--- config.mk ---
export PLATFORM = asap7
export DESIGN_NAME = alu_arbiter_flat
export DESIGN_NICKNAME = d
export VERILOG_FILES = /design/src/rtl/alu_arbiter_if.sv /design/src/rtl/alu_arbiter.sv /design/src/flat_wrapper.sv
export SDC_FILE = /design/constraint.sdc
export NUM_CORES = 1
export LEC_CHECK = 0
export BUFFER_PORTS_ARGS = -buffer_cell BUFx2_ASAP7_75t_R
export CAP_MARGIN = 20
export CELL_PAD_IN_SITES_DETAIL_PLACEMENT = 0
export CELL_PAD_IN_SITES_GLOBAL_PLACEMENT = 1
export CORE_ASPECT_RATIO = 0.5
export CORE_MARGIN = 2.5
export CORE_UTILIZATION = 36
export CORNER = WC
export CTS_CLUSTER_SIZE = 12
export DETAILED_ROUTE_END_ITERATION = 12
export PLACE_DENSITY_LB_ADDON = 0.1
export SYNTH_ARGS = -nofsm -noshare
export SYNTH_HDL_FRONTEND = slang
export SYNTH_SLANG_ARGS = --single-unit
--- constraint.sdc ---
# times in ps, capacitances in fF
create_clock -name clk -period 380 [get_ports clk]
set_clock_uncertainty 5 [all_clocks]
set_input_delay 76 -clock clk [delete_from_list [all_inputs] [get_ports clk]]
set_output_delay 76 -clock clk [all_outputs]
set_load 0.5 [all_outputs]
--- src/rtl/alu_arbiter_if.sv ---
// Requester-side handshake bundle for alu_arbiter: two request channels and
// two response channels. The master modport is the requester side, the slave
// modport is the arbiter side.
interface alu_arbiter_if #(
  parameter int unsigned DATA_W = 16,
  parameter int unsigned SEL_W  = 6,
  parameter int unsigned FLAG_W = 5
) ();

  logic              req0_valid;
  logic              req0_ready;
  logic [DATA_W-1:0] req0_a;
  logic [DATA_W-1:0] req0_b;
  logic [SEL_W-1:0]  req0_sel;
  logic              rsp0_valid;
  logic              rsp0_ready;
  logic [DATA_W-1:0] rsp0_result;
  logic [FLAG_W-1:0] rsp0_flags;

  logic              req1_valid;
  logic              req1_ready;
  logic [DATA_W-1:0] req1_a;
  logic [DATA_W-1:0] req1_b;
  logic [SEL_W-1:0]  req1_sel;
  logic              rsp1_valid;
  logic              rsp1_ready;
  logic [DATA_W-1:0] rsp1_result;
  logic [FLAG_W-1:0] rsp1_flags;

  modport master (
    output req0_valid, req0_a, req0_b, req0_sel, rsp0_ready,
    input  req0_ready, rsp0_valid, rsp0_result, rsp0_flags,
    output req1_valid, req1_a, req1_b, req1_sel, rsp1_ready,
    input  req1_ready, rsp1_valid, rsp1_result, rsp1_flags
  );

  modport slave (
    input  req0_valid, req0_a, req0_b, req0_sel, rsp0_ready,
    output req0_ready, rsp0_valid, rsp0_result, rsp0_flags,
    input  req1_valid, req1_a, req1_b, req1_sel, rsp1_ready,
    output req1_ready, rsp1_valid, rsp1_result, rsp1_flags
  );

endinterface

--- src/rtl/alu_arbiter.sv ---
// Two-port round-robin arbiter/sequencer for the shared ALU and PSR.
// One operation in flight: IDLE (grant) -> EXEC (ALU settles) -> RESP (hold
// response until consumed). ALU operand/select registers hold their value in
// every state so the PSR re-latches identical flags while idle.
module alu_arbiter #(
  parameter int unsigned DATA_W = 16,
  parameter int unsigned SEL_W  = 6,
  parameter int unsigned FLAG_W = 5
) (
  input  logic              clk,
  input  logic              rst,
  alu_arbiter_if.slave      bus,
  output logic [DATA_W-1:0] alu_a_o,
  output logic [DATA_W-1:0] alu_b_o,
  output logic [SEL_W-1:0]  alu_sel_o,
  input  logic [DATA_W-1:0] alu_result_i,
  input  logic [FLAG_W-1:0] alu_flags_i,
  output logic [15:0]       op_count_o
);

  typedef enum logic [1:0] {
    IDLE = 2'd0,
    EXEC = 2'd1,
    RESP = 2'd2
  } state_t;

  state_t            state_q, state_d;
  logic              last_grant_q, last_grant_d;
  logic              owner_q, owner_d;
  logic [DATA_W-1:0] alu_a_q, alu_a_d;
  logic [DATA_W-1:0] alu_b_q, alu_b_d;
  logic [SEL_W-1:0]  alu_sel_q, alu_sel_d;
  logic              rsp0_valid_q, rsp0_valid_d;
  logic [DATA_W-1:0] rsp0_result_q, rsp0_result_d;
  logic [FLAG_W-1:0] rsp0_flags_q, rsp0_flags_d;
  logic              rsp1_valid_q, rsp1_valid_d;
  logic [DATA_W-1:0] rsp1_result_q, rsp1_result_d;
  logic [FLAG_W-1:0] rsp1_flags_q, rsp1_flags_d;
  logic [15:0]       op_count_q, op_count_d;

  logic grant0;
  logic grant1;
  logic rsp_hs;

  // Round-robin grant: requester 0 wins unless 1 also wants it and 0 went last.
  always_comb begin
    grant0 = bus.req0_valid & (~bus.req1_valid | last_grant_q);
    grant1 = bus.req1_valid & ~grant0;
    rsp_hs = owner_q ? bus.rsp1_ready : bus.rsp0_ready;
  end

  assign bus.req0_ready  = (state_q == IDLE) & grant0;
  assign bus.req1_ready  = (state_q == IDLE) & grant1;
  assign bus.rsp0_valid  = rsp0_valid_q;
  assign bus.rsp0_result = rsp0_result_q;
  assign bus.rsp0_flags  = rsp0_flags_q;
  assign bus.rsp1_valid  = rsp1_valid_q;
  assign bus.rsp1_result = rsp1_result_q;
  assign bus.rsp1_flags  = rsp1_flags_q;
  assign alu_a_o         = alu_a_q;
  assign alu_b_o         = alu_b_q;
  assign alu_sel_o       = alu_sel_q;
  assign op_count_o      = op_count_q;

  // Next-state and datapath updates; everything holds unless the FSM acts.
  always_comb begin
    state_d       = state_q;
    last_grant_d  = last_grant_q;
    owner_d       = owner_q;
    alu_a_d       = alu_a_q;
    alu_b_d       = alu_b_q;
    alu_sel_d     = alu_sel_q;
    rsp0_valid_d  = rsp0_valid_q;
    rsp0_result_d = rsp0_result_q;
    rsp0_flags_d  = rsp0_flags_q;
    rsp1_valid_d  = rsp1_valid_q;
    rsp1_result_d = rsp1_result_q;
    rsp1_flags_d  = rsp1_flags_q;
    op_count_d    = op_count_q;
    case (state_q)
      IDLE: begin
        if (grant0) begin
          alu_a_d      = bus.req0_a;
          alu_b_d      = bus.req0_b;
          alu_sel_d    = bus.req0_sel;
          owner_d      = 1'b0;
          last_grant_d = 1'b0;
          state_d      = EXEC;
        end else if (grant1) begin
          alu_a_d      = bus.req1_a;
          alu_b_d      = bus.req1_b;
          alu_sel_d    = bus.req1_sel;
          owner_d      = 1'b1;
          last_grant_d = 1'b1;
          state_d      = EXEC;
        end
      end
      EXEC: begin
        if (owner_q) begin
          rsp1_result_d = alu_result_i;
          rsp1_flags_d  = alu_flags_i;
          rsp1_valid_d  = 1'b1;
        end else begin
          rsp0_result_d = alu_result_i;
          rsp0_flags_d  = alu_flags_i;
          rsp0_valid_d  = 1'b1;
        end
        state_d = RESP;
      end
      RESP: begin
        if (rsp_hs) begin
          if (owner_q) rsp1_valid_d = 1'b0;
          else         rsp0_valid_d = 1'b0;
          op_count_d = op_count_q + 16'd1;
          state_d    = IDLE;
        end
      end
      default: state_d = IDLE;
    endcase
  end

  // State and datapath registers, asynchronous active-low reset.
  always_ff @(posedge clk or negedge rst) begin
    if (!rst) begin
      state_q       <= IDLE;
      last_grant_q  <= 1'b1;
      owner_q       <= 1'b0;
      alu_a_q       <= '0;
      alu_b_q       <= '0;
      alu_sel_q     <= '0;
      rsp0_valid_q  <= 1'b0;
      rsp0_result_q <= '0;
      rsp0_flags_q  <= '0;
      rsp1_valid_q  <= 1'b0;
      rsp1_result_q <= '0;
      rsp1_flags_q  <= '0;
      op_count_q    <= '0;
    end else begin
      state_q       <= state_d;
      last_grant_q  <= last_grant_d;
      owner_q       <= owner_d;
      alu_a_q       <= alu_a_d;
      alu_b_q       <= alu_b_d;
      alu_sel_q     <= alu_sel_d;
      rsp0_valid_q  <= rsp0_valid_d;
      rsp0_result_q <= rsp0_result_d;
      rsp0_flags_q  <= rsp0_flags_d;
      rsp1_valid_q  <= rsp1_valid_d;
      rsp1_result_q <= rsp1_result_d;
      rsp1_flags_q  <= rsp1_flags_d;
      op_count_q    <= op_count_d;
    end
  end

endmodule

--- src/flat_wrapper.sv ---
// flat-port wrapper written by rule: the top's interface ports become plain ports
module alu_arbiter_flat 
#(
  parameter int unsigned DATA_W = 16,
  parameter int unsigned SEL_W  = 6,
  parameter int unsigned FLAG_W = 5
)
  (clk, rst, alu_a_o, alu_b_o, alu_sel_o, alu_result_i, alu_flags_i, op_count_o, bus_req0_valid, bus_req0_a, bus_req0_b, bus_req0_sel, bus_rsp0_ready, bus_req0_ready, bus_rsp0_valid, bus_rsp0_result, bus_rsp0_flags, bus_req1_valid, bus_req1_a, bus_req1_b, bus_req1_sel, bus_rsp1_ready, bus_req1_ready, bus_rsp1_valid, bus_rsp1_result, bus_rsp1_flags);
  alu_arbiter_if #(.DATA_W(DATA_W), .SEL_W(SEL_W), .FLAG_W(FLAG_W)) bus_i ();
  input  logic clk;
  input  logic rst;
  output logic [DATA_W-1:0] alu_a_o;
  output logic [DATA_W-1:0] alu_b_o;
  output logic [SEL_W-1:0] alu_sel_o;
  input  logic [DATA_W-1:0] alu_result_i;
  input  logic [FLAG_W-1:0] alu_flags_i;
  output logic [15:0] op_count_o;
  input wire logic [$bits(bus_i.req0_valid)-1:0] bus_req0_valid;
  input wire logic [$bits(bus_i.req0_a)-1:0] bus_req0_a;
  input wire logic [$bits(bus_i.req0_b)-1:0] bus_req0_b;
  input wire logic [$bits(bus_i.req0_sel)-1:0] bus_req0_sel;
  input wire logic [$bits(bus_i.rsp0_ready)-1:0] bus_rsp0_ready;
  output wire logic [$bits(bus_i.req0_ready)-1:0] bus_req0_ready;
  output wire logic [$bits(bus_i.rsp0_valid)-1:0] bus_rsp0_valid;
  output wire logic [$bits(bus_i.rsp0_result)-1:0] bus_rsp0_result;
  output wire logic [$bits(bus_i.rsp0_flags)-1:0] bus_rsp0_flags;
  input wire logic [$bits(bus_i.req1_valid)-1:0] bus_req1_valid;
  input wire logic [$bits(bus_i.req1_a)-1:0] bus_req1_a;
  input wire logic [$bits(bus_i.req1_b)-1:0] bus_req1_b;
  input wire logic [$bits(bus_i.req1_sel)-1:0] bus_req1_sel;
  input wire logic [$bits(bus_i.rsp1_ready)-1:0] bus_rsp1_ready;
  output wire logic [$bits(bus_i.req1_ready)-1:0] bus_req1_ready;
  output wire logic [$bits(bus_i.rsp1_valid)-1:0] bus_rsp1_valid;
  output wire logic [$bits(bus_i.rsp1_result)-1:0] bus_rsp1_result;
  output wire logic [$bits(bus_i.rsp1_flags)-1:0] bus_rsp1_flags;
  assign bus_i.req0_valid = bus_req0_valid;
  assign bus_i.req0_a = bus_req0_a;
  assign bus_i.req0_b = bus_req0_b;
  assign bus_i.req0_sel = bus_req0_sel;
  assign bus_i.rsp0_ready = bus_rsp0_ready;
  assign bus_req0_ready = bus_i.req0_ready;
  assign bus_rsp0_valid = bus_i.rsp0_valid;
  assign bus_rsp0_result = bus_i.rsp0_result;
  assign bus_rsp0_flags = bus_i.rsp0_flags;
  assign bus_i.req1_valid = bus_req1_valid;
  assign bus_i.req1_a = bus_req1_a;
  assign bus_i.req1_b = bus_req1_b;
  assign bus_i.req1_sel = bus_req1_sel;
  assign bus_i.rsp1_ready = bus_rsp1_ready;
  assign bus_req1_ready = bus_i.req1_ready;
  assign bus_rsp1_valid = bus_i.rsp1_valid;
  assign bus_rsp1_result = bus_i.rsp1_result;
  assign bus_rsp1_flags = bus_i.rsp1_flags;
  alu_arbiter #(.DATA_W(DATA_W), .SEL_W(SEL_W), .FLAG_W(FLAG_W)) u_core (.clk(clk), .rst(rst), .bus(bus_i), .alu_a_o(alu_a_o), .alu_b_o(alu_b_o), .alu_sel_o(alu_sel_o), .alu_result_i(alu_result_i), .alu_flags_i(alu_flags_i), .op_count_o(op_count_o));
endmodule
; Word level (Yosys, flattened, before mapping)
; Cells that the tools add are included.
[word_totals]
reg_bits = 102
word_cells = 61
[classes]
mux = 21
eq_ne = 8
bitwise_logic = 8
addsub = 1
n_reduce_logical = 10
[ops]
columns = operator, n
row1 = $mux W16, 4
row2 = $add A16 B1 Y16 const B, 1
row3 = $mux W6, 2
row4 = $reduce_and A2 Y1, 5
row5 = $mux W1, 9
row6 = $reduce_and A4 Y1, 2
row7 = $mux W2, 3
row8 = $ne A2 B1 Y1 const B, 3
row9 = $pmux W2 S3, 1
row10 = $and A1 B1 Y1, 4
row11 = $ne A2 B2 Y1 const B, 2
row12 = $pmux W1 S2, 2
row13 = $reduce_bool A2 Y1, 2
row14 = $ne A3 B1 Y1 const B, 1
row15 = $not A1 Y1, 3
row16 = $eq A2 B1 Y1 const B, 1
row17 = $eq A2 B2 Y1 const B, 1
row18 = $logic_not A2 Y1, 1
row19 = $or A1 B1 Y1, 1

; Longest topological paths before layout
; Gate-level depths: netlist of run 1.
[logic_depth]
ltp_word = 8
ltp_mapped = 8
ltp_nobuf = 5

; Least setup slack after synthesis of run 1
; Ideal clock, no wire load.
[synth_timing]
path_kind = flip-flop to flip-flop
startpoint = register u_core.op_count_q[3], in the netlist u_core.op_count_o[3]
endpoint = register u_core.op_count_q[14], in the netlist u_core.op_count_o[14]
t_arrival_ps = 395.6
synth_period_minus_slack_ps = 437.7
slack_ps = -57.7
stages_incl_launch_ff = 6
setup_ps = 37.1
path_cell_list = DFFASRHQNx1 > OR5x1 > OR5x1 > BUFx3 > OR4x1 > XNOR2x1
[synth_via]
elab_chain_cells = 1
[synth_lines]
columns = item, line
row1 = from (decl), alu_arbiter.sv:39  ; logic [15:0] op_count_q, op_count_d;
row2 = from (signal assigned), alu_arbiter.sv:151  ; op_count_q <= op_count_d;
row3 = $add A16 B1 Y16, alu_arbiter.sv:114  ; op_count_d = op_count_q + 16'd1;
; No other way between the ends.
; A chain may end at the register's enable or synchronous reset.

; Worst setup path in the final report of run 1
[layout_timing]
startpoint = register u_core.last_grant_q
endpoint = output port bus_req1_ready
[layout_via]
elab_chain_cells = 5
[layout_lines]
columns = item, line
row1 = from (decl), alu_arbiter.sv:28  ; logic last_grant_q, last_grant_d;
row2 = from (signal assigned), alu_arbiter.sv:140  ; last_grant_q <= last_grant_d;
row3 = $or A1 B1 Y1, alu_arbiter.sv:47  ; grant0 = bus.req0_valid & (~bus.req1_valid | last_grant_q);
row4 = $and A1 B1 Y1, alu_arbiter.sv:47
row5 = $not A1 Y1, alu_arbiter.sv:48  ; grant1 = bus.req1_valid & ~grant0;
row6 = $and A1 B1 Y1, alu_arbiter.sv:48
row7 = $and A1 B1 Y1, alu_arbiter.sv:53  ; assign bus.req1_ready = (state_q == IDLE) & grant1;
row8 = to (decl), flat_wrapper.sv:32  ; output wire logic [$bits(bus_i.req1_ready)-1:0] bus_req1_ready;
; No other way between the ends.

==> impl_metrics.tcl, run 1 <==
set metrics [dict create \
    post_drt_wl_per_cell_um 2.09 \
    setup-tns-final_ps -1103 \
    r2r_cells 6 \
    path_max_fanout 3 \
    ios 203 \
    m3_wirelength_um 883 \
    ys_seq_area_share_pct 52.7 \
    diodes 0 \
    yosysMostFrequentCell "INVx1" \
    start_util_pct 37.5 \
    wl_mm 2.05 \
    die_h_um 15.1 \
    grt_max_degree 39 \
    grt_util_m4_pct 4.57 \
    grt_use_m3_pct 11.5 \
    slew_headroom_pct 32.4 \
    ys_types 23 \
    clkTransAtPathRegs_ps 47 \
    violations "negative setup slack" \
    ys_ff_latch 102 \
    required_ps 299 \
    ctsHtreeMaxLevel 3 \
    m2Wirelength_um 663 \
    power_leakage_uw 0.958 \
    fin_crit_ps 415 \
    syn_area_per_cell_um2 0.137 \
    crit_chain "AO21x2, BUFx12f, AND3x1, BUFx3" \
    holdWs_ps 7.38 \
    rsz0062_at_grt "true" \
    vias 5841 \
    grt-busiest-layer "M3" \
    clock_sinks 102 \
    post-place-ws_ps -15.6 \
    cts_made_buffers 9 \
    synthTopCellsByArea "DFFASRHQNx1 53%, INVx1 8.5%, AOI21x1 6.0%" \
    fin_area_um2 103 \
    hpwl_mm 1.62 \
    yosys_warnings 1 \
    r2r-end "u_core.op_count_o[14]" \
    worstMarginPinSlew_ps 216 \
    fmax_mhz 2410 \
    peakVddDrop_mv 3.51 \
    syn_area_um2 73.4 \
    period_share_pct 109 \
    min_path_type "in -> async" \
    clk_latency_ps 98 \
    grt_pass1_vias 5530 \
    rows 36 \
    syn-instance-count 535 \
    synth_common_cells "143 x INVx1, 102 x DFFASRHQNx1, 45 x AO21x1, 45 x NOR2x1, 41 x NAND2x1" \
    cp.buffers_inverters 2 \
    portBuffers 202 \
    slew_violations 0 \
    globalplace.congestion 0.530 \
    r2r-start "u_core.state_q[0]" \
    finalHoldViolCount 0 \
    dr.pass1.iters 4 \
    synthToLayoutAreaGrowth_pct 40.1 \
    max_stage_delay_ps 103 \
    power.density_nw_per_um2 12300 \
    cap_violations 0 \
    drc 0 \
    cp_top_family "flip-flops" \
    critPathKind "reg -> out" \
    grt_pass1_wl_mm 3.05 \
    yosysTopAreaCell "DFFASRHQNx1" \
    finalSetupViolCount 51 \
    ant_nets 0 \
    cts_tree "built" \
    wl_m4_um 269 \
    synth-main-ff-cell "DFFASRHQNx1" \
    dieArea_um2 380 \
    r2r_slack_ps -30 \
    finalWorstSetupSlack_ps -35.0 \
    grt_usage_pct 6.32 \
    ys_async_sr_fraction_pct 100 \
    place_area_um2 96.2 \
    worst_setup_path_end_kind "primary output" \
    start_kind "flop" \
    status "finished, violations left" \
    coreArea_um2 196 \
    grt_use_m2_pct 11.4 \
    final_core_util_pct 52.6 \
    cts-root-buf "BUFx4" \
    cp_slowest_cell "DFFASRHQNx1" \
    first_iter_violations 134 \
    viasPerCell 5.96 \
    drive_above_1_share_pct 40.9 \
    die_w_um 25.2 \
    cts_buffer_depth 2 \
    arrival_ps 334 \
    synth_top_area_share_pct 52.7 \
    grt_overflow 0 \
    fin_nets 1006 \
]
## routing by layer
layer  vias to the layer above  part of all wire [%]
M6                           0                     0
M5                           2                    11
M1                        2268                     -
M3                         365                    43
M4                         155                    13
M7                           -                     0
M2                        3051                    32
## layout make-up
class	count	area [um^2]
Fill cell	1140	92.9
Inverter	144	6.43
Clock buffer	10	1.09
Tie cell	102	4.46
Multi-Input combinational cell	258	26.3
Tap cell	72	2.10
Timing Repair Buffer	286	22.8
Clock inverter	6	1.06
Sequential cell	102	38.7
## cells by family (layout without fill, tap and decap cells)
kind of cell	after synthesis	count (layout)	synth area share [%]
buffers and inverters	174	446	11.6
AOI/OAI and AO/OA	132	132	19.1
and+or+nand+nor	114	114	13.8
DFF	102	102	52.7
xor gates and xnor gates	12	12	2.70
other	1	102	0.0596
## worst register-to-register path, stage delays in order (launching register included)
cell	delay [ps]
DFFASRHQNx1	97
BUFx3	33
INVx2	10
OR3x1	51
OR5x1	94
OR4x1	72
XNOR2x1	20
## repair_timing
| action | CTS | global route |
|---|---|---|
| setup buffers | 12 | 8 |
| cloned | 2 | 3 |
| pin swaps | 10 | 3 |
| gates resized for setup | 14 | 32 |
| setup endpoints to repair | 54 | 78 |
| endpoints found under the hold margin | 73 | 0 |
| hold buffers | 22 | 0 |
## registers in the layout, indices dropped and copies added (netlist names)
name,cells
u_core.alu_sel_o,6
u_core.bus.rsp1_valid,1
u_core.bus.rsp1_flags,5
u_core.bus.rsp1_result,16
u_core.alu_b_o,16
u_core.state_q,2
u_core.bus.rsp0_flags,5
u_core.owner_q,1
u_core.bus.rsp0_result,16
u_core.op_count_o,16
u_core.last_grant_q,1
u_core.alu_a_o,16
u_core.bus.rsp0_valid,1
## placed cells by master (no fill, tap or decap), types with 2 or more instances in the layout
cell type	Yosys	layout
INVx2	1	7
NOR2x1	45	45
OR5x1	4	4
INVx4	0	2
TIEHIx1	1	102
AO21x1	45	44
XNOR2x2	8	8
OA211x2	38	38
AND3x1	4	3
BUFx4	0	11
INVx1	143	136
BUFx3	3	21
XNOR2x1	4	4
OA21x2	4	4
NAND2x1	41	41
OR3x1	8	7
AND2x2	7	6
BUFx6f	0	13
BUFx12f	0	3
DFFASRHQNx1	102	102
AOI21x1	38	38
OR4x1	4	4
BUFx2	27	245
OAI21x1	5	5
## power by group
part,switching (uW),internal (uW),total (uW)
Clock,90.2,49.6,140
Combinational,282,345,628
Sequential,79.5,415,495
Total,452,810,1260
## worst max-delay path by stage
stage | start | end | slack [ps] | cells past startpoint
after floorplan | u_core.op_count_o[3] | u_core.op_count_o[14] | -58 | 5
after global placement | u_core.op_count_o[6] | u_core.op_count_o[14] | -13 | 4
after detailed placement | u_core.op_count_o[6] | u_core.op_count_o[14] | -16 | 4
after CTS | u_core.last_grant_q | bus_req1_ready | -40 | 4
after global routing | u_core.last_grant_q | bus_req0_ready | -52 | 4
final | u_core.last_grant_q | bus_req1_ready | -35 | 4
## stage by stage
step / instances / total power [uW]
after floorplan: 636 / 867
after global placement: 918 / 1090
after detailed placement: 918 / 1090
after CTS: 969 / 1260
after global routing: 980 / 1330
final: 980 / 1260
Note: power is estimated with default switching activity, not from simulation.
==> run 2: changes to the inputs <==
--- a/config.mk
+++ b/config.mk
@@ -9,7 +9,7 @@
 export CAP_MARGIN = 20
 export CELL_PAD_IN_SITES_DETAIL_PLACEMENT = 0
 export CELL_PAD_IN_SITES_GLOBAL_PLACEMENT = 1
-export CORE_ASPECT_RATIO = 0.5
+export CORE_ASPECT_RATIO = 1.5
 export CORE_MARGIN = 2.5
 export CORE_UTILIZATION = 36
 export CORNER = WC
==> run 2 against run 1 <==
The flow still finishes with violations (negative setup slack). First-iteration DRC count is 31% lower. Combinational power is 3.7% lower. Largest power group unchanged. Critical path depth is 4 higher. Non-clock buffer count is 10 lower. Sequential power hardly changed. Maximum frequency is 1.5% higher.
==> impl_metrics.tcl, run 2 (synthesis gave the netlist of run 1 again) <==
set metrics [dict create \
    rows 64 \
    clockPowerShare_pct 11.6 \
    comb_power_share_pct 48.6 \
    worstMarginPinSlew_ps 175 \
    max_stage_delay_ps 101 \
    setup-tns-final_ps -1233 \
    start_kind "flop" \
    drc 0 \
    slew_headroom_pct 45.4 \
    hold_path_startpoint "bus_req0_valid" \
    dieArea_um2 375 \
    cap_violations 0 \
    top_layer_used "M5" \
    fin_area_um2 103 \
    cpMostUsedCell "BUFx3" \
    arrival_ps 466 \
    place_area_um2 97.8 \
    power.density_nw_per_um2 12100 \
    start_util_pct 36.6 \
    ctsHtreeMaxLevel 3 \
    holdWs_ps 13.7 \
    critPathKind "reg -> reg" \
    rsz0062_at_grt "true" \
    final_cell_mix "242 x BUFx2, 135 x INVx1, 102 x DFFASRHQNx1, 102 x TIEHIx1, 45 x NOR2x1" \
    grt_pass1_wl_mm 3.01 \
    fin_crit_ps 409 \
    diodes 0 \
    clkTransAtPathRegs_ps 47 \
    cts_buffer_depth 2 \
    m3_wirelength_um 853 \
    cts_tree "built" \
    required_ps 437 \
    slew_violations 0 \
    grt_pass1_vias 5629 \
    wl_mm 2.00 \
    finalHoldViolCount 0 \
    violations "negative setup slack" \
    cp.buffers_inverters 4 \
    wl_m4_um 296 \
    portBuffers 202 \
    mostFrequentLayoutCell "BUFx2" \
    r2r-start "u_core.state_q[1]" \
    worst_setup_path_end_kind "flop" \
    clock_sinks 102 \
    path_max_fanout 21 \
    p_int_uw 805 \
    coreArea_um2 201 \
    die_w_um 16.7 \
    fmax_mhz 2450 \
    finalWorstSetupSlack_ps -28.7 \
    final_core_util_pct 51.3 \
    m2Wirelength_um 686 \
    period_share_pct 108 \
    post_drt_wl_per_cell_um 1.95 \
    finalSetupViolCount 52 \
    hpwl_mm 1.62 \
    clk_latency_ps 98 \
    grt_usage_pct 6.37 \
    die_h_um 22.5 \
    ant_nets 0 \
    grt_overflow 0 \
    switching_share_pct 35.3 \
    viasPerCell 5.54 \
    cts-root-buf "BUFx4" \
    pwr-share-seq_pct 39.9 \
    globalplace.congestion 0.533 \
    dr.pass1.iters 4 \
    peakVddDrop_mv 2.93 \
    grt_max_degree 41 \
    power_leakage_uw 0.940 \
    ios 203 \
    power.switching_uw 439 \
    min_path_type "in -> reg" \
    fin_nets 996 \
    drive_above_1_share_pct 40.3 \
    cp_slowest_cell "DFFASRHQNx1" \
    crit_chain "BUFx3, AND2x4, BUFx3, OAI21x1, INVx2, BUFx6f, OA211x2, AOI21x1" \
    first_iter_violations 93 \
    cp_top_family "buffers and inverters" \
    vias 5687 \
    synthToLayoutAreaGrowth_pct 40.1 \
    startpoint "u_core.state_q[1]" \
    status "finished, violations left" \
    cts_made_buffers 9 \
]
## run 2: worst paths after layout
| path | slack [ps] | end | depth (start not counted) |
|---|---|---|---|
| setup reg to reg | -29 | u_core.alu_b_o[9] | 8 |
| max in group asynchronous | 208 | u_core.alu_b_o[9] | 3 |
| setup / recovery | -29 | u_core.alu_b_o[9] | 8 |
| min in group asynchronous | 16 | u_core.op_count_o[15] | 2 |
| hold reg to reg | 78 | u_core.alu_b_o[3] | 1 |
| hold / removal | 14 | u_core.last_grant_q | 4 |
## run 2: per-layer routing
layer / vias up / GRT usage [%]
M7: - / 0
M4: 104 / 5.05
M6: 0 / 0
M1: 2248 / -
M5: 0 / 3.38
M2: 3025 / 11.7
M3: 310 / 11.5
## run 2: stage by stage
step	setup WS (ps)	std cells	power, uW
2_1_floorplan	-57.7	636	867
3_5_place_dp	-15.8	976	1090
6_report	-28.7	1026	1250
5_1_grt	-43.7	1026	1310
4_1_cts	-30.4	1021	1250
3_3_place_gp	-10.5	976	1080
## run 2: area by class of cell
cell class                      count  area, um^2
Inverter                          144        6.43
Tap cell                          128        3.73
Clock inverter                      4       0.321
Tie cell                          102        4.46
Timing Repair Buffer              276        21.4
Sequential cell                   102        38.7
Clock buffer                       12        1.50
Fill cell                        1141        97.7
Multi-Input combinational cell    258        26.3
## run 2: worst min-delay path, stage by stage
cell     delay (ps)
BUFx2            23
INVx1            15
NOR2x1           17
AOI22x1          15
## run 2: what timing repair did
item	in CTS	in global routing
resized for setup	15	20
setup buffers	8	4
cloned	0	2
hold buffers	22	0
pin swaps	7	4
endpoints found under the setup margin	43	103
hold endpoints to repair	64	0
## run 2: power groups by stage
| stage | clock network, uW | registers, uW | logic [uW] |
|---|---|---|---|
| 2_1_floorplan | 0 | 499 | 368 |
| 3_3_place_gp | 0 | 503 | 582 |
| 3_5_place_dp | 0 | 504 | 587 |
| 4_1_cts | 148 | 498 | 605 |
| 5_1_grt | 155 | 506 | 652 |
| 6_report | 144 | 497 | 605 |
==> run 3: changes to the inputs <==
--- a/config.mk
+++ b/config.mk
@@ -13,6 +13,7 @@
 export CORE_MARGIN = 2.5
 export CORE_UTILIZATION = 36
 export CORNER = WC
+export CTS_BUF_LIST = BUFx4_ASAP7_75t_R BUFx8_ASAP7_75t_R BUFx16f_ASAP7_75t_R
 export CTS_CLUSTER_SIZE = 12
 export DETAILED_ROUTE_END_ITERATION = 12
 export PLACE_DENSITY_LB_ADDON = 0.1
==> run 3 against run 2 <==
The flow still finishes with violations (negative setup slack). Via count hardly changed. Setup slack worse by 1.1 ps. Critical path depth is 2 lower. Sequential power hardly changed. Worst hold slack hardly changed. Clock power is 11% lower. Design area is 0.28% lower.
==> impl_metrics.tcl, run 3 (synthesis gave the netlist of run 1 again) <==
set metrics [dict create \
    required_ps 442 \
    wl_m4_um 294 \
    hpwl_mm 1.62 \
    slew_headroom_pct 45.3 \
    violations "negative setup slack" \
    final_core_util_pct 51.1 \
    drc 0 \
    ctsHtreeMaxLevel 3 \
    grt_max_degree 41 \
    wl_mm 2.00 \
    clkTransAtPathRegs_ps 47 \
    rows 64 \
    arrival_ps 471 \
    first_iter_violations 110 \
    peakVddDrop_mv 2.93 \
    coreArea_um2 201 \
    cts_buffer_depth 2 \
    worst_setup_path_end_kind "flop" \
    ios 203 \
    start_util_pct 36.6 \
    holdWs_ps 13.7 \
    multi_input_area_um2 26.3 \
    status "finished, violations left" \
    path_max_fanout 5 \
    holdPathStages 4 \
    r2r_slack_ps -30 \
    dieArea_um2 375 \
    die_h_um 22.5 \
    finalSetupViolCount 52 \
    diodes 0 \
    globalplace.congestion 0.533 \
    cap_violations 0 \
    power.density_nw_per_um2 12000 \
    ant_nets 0 \
    clock_sinks 102 \
    drive_above_1_share_pct 40.3 \
    cts-root-buf "BUFx4" \
    dr.pass1.iters 4 \
    mostFrequentLayoutCell "BUFx2" \
    m2Wirelength_um 686 \
    fill_cells 1141 \
    r2r_cells 6 \
    finalWorstSetupSlack_ps -29.8 \
    portBuffers 202 \
    fin_nets 996 \
    clk_latency_ps 98 \
    regArea_um2 38.7 \
    post_drt_wl_per_cell_um 1.95 \
    final_cell_mix "242 x BUFx2, 135 x INVx1, 102 x DFFASRHQNx1, 102 x TIEHIx1, 45 x NOR2x1" \
    slew_violations 0 \
    start_kind "flop" \
    finalPower_uw 1230 \
    m3_wirelength_um 856 \
    worstMarginPinSlew_ps 175 \
    setup-tns-final_ps -1246 \
    vias 5689 \
    cts_tree "built" \
    min_path_type "in -> reg" \
    fin_crit_ps 410 \
    critPathKind "reg -> reg" \
    die_w_um 16.7 \
    synthToLayoutAreaGrowth_pct 39.7 \
    rsz0062_at_grt "true" \
    grt_pass1_vias 5634 \
    finalHoldViolCount 0 \
    grt_pass1_wl_mm 3.01 \
    period_share_pct 108 \
    grt_overflow 0 \
    viasPerCell 5.54 \
    stdcell_count 1026 \
    cts_made_buffers 9 \
    fmax_mhz 2440 \
    dp_cells 976 \
    grt_usage_pct 6.37 \
    power_leakage_uw 0.933 \
]
-- run 3: cell types whose count changed in the layout (fill, tap and decap cells not counted), sizes merged --
| cell | previous run | this run |
|---|---|---|
| BUF | 288 | 286 |
| INV | 148 | 150 |
-- run 3: layout make-up --
cell class                      instances  area share, %
Tie cell                              102           4.35
Inverter                              144           6.27
Clock buffer                           10           1.07
Clock inverter                          6          0.426
Timing Repair Buffer                  276           20.9
Sequential cell                       102           37.7
Multi-Input combinational cell        258           25.7
Tap cell                              128           3.64
-- run 3: final timing paths --
path                                    from                     to
setup / recovery           u_core.state_q[0]  u_core.op_count_o[14]
hold / removal                bus_req0_valid    u_core.last_grant_q
setup reg to reg           u_core.state_q[0]  u_core.op_count_o[14]
hold reg to reg            u_core.alu_b_o[3]      u_core.alu_b_o[3]
max in group asynchronous                rst      u_core.alu_b_o[9]
min in group asynchronous                rst  u_core.op_count_o[15]
-- run 3: power by group --
group | switching (uW) | leakage, uW | total [uW] | internal [uW]
clock network | 82.3 | 0.0245 | 128 | 45.6
registers | 81.0 | 0.249 | 497 | 415
logic | 276 | 0.659 | 605 | 328
total | 440 | 0.933 | 1230 | 789
-- run 3: critical path: stages, from the launching register on --
cell and delay (ps):
DFFASRHQNx1 95, BUFx3 32, INVx2 10, OR3x1 53, OR5x1 95, OR4x1 67
XNOR2x1 20
-- run 3: layer usage --
layer  vias up  part of all wire [%]  GRT usage, %
M2        3030                    34          11.6
M1        2248                     -             -
M3         307                    43          11.6
M6           0                     0             0
M5           0                   8.1          3.38
M4         104                    15          5.05
M7           -                     0             0
-- run 3: stage by stage --
stage / cell area, um^2 / setup slack, ps
after floorplan: 78.0 / -57.7
after global placement: 97.8 / -10.5
after detailed placement: 97.8 / -15.8
after CTS: 102 / -30.4
after global routing: 103 / -43.7
final: 103 / -29.8
-- run 3: what timing repair did --
action	CTS	global route
hold buffers	22	0
endpoints found under the setup margin	43	103
pin swaps	7	4
gates resized for setup	15	20
hold endpoints to repair	64	0
cloned	0	2
setup buffers	8	4
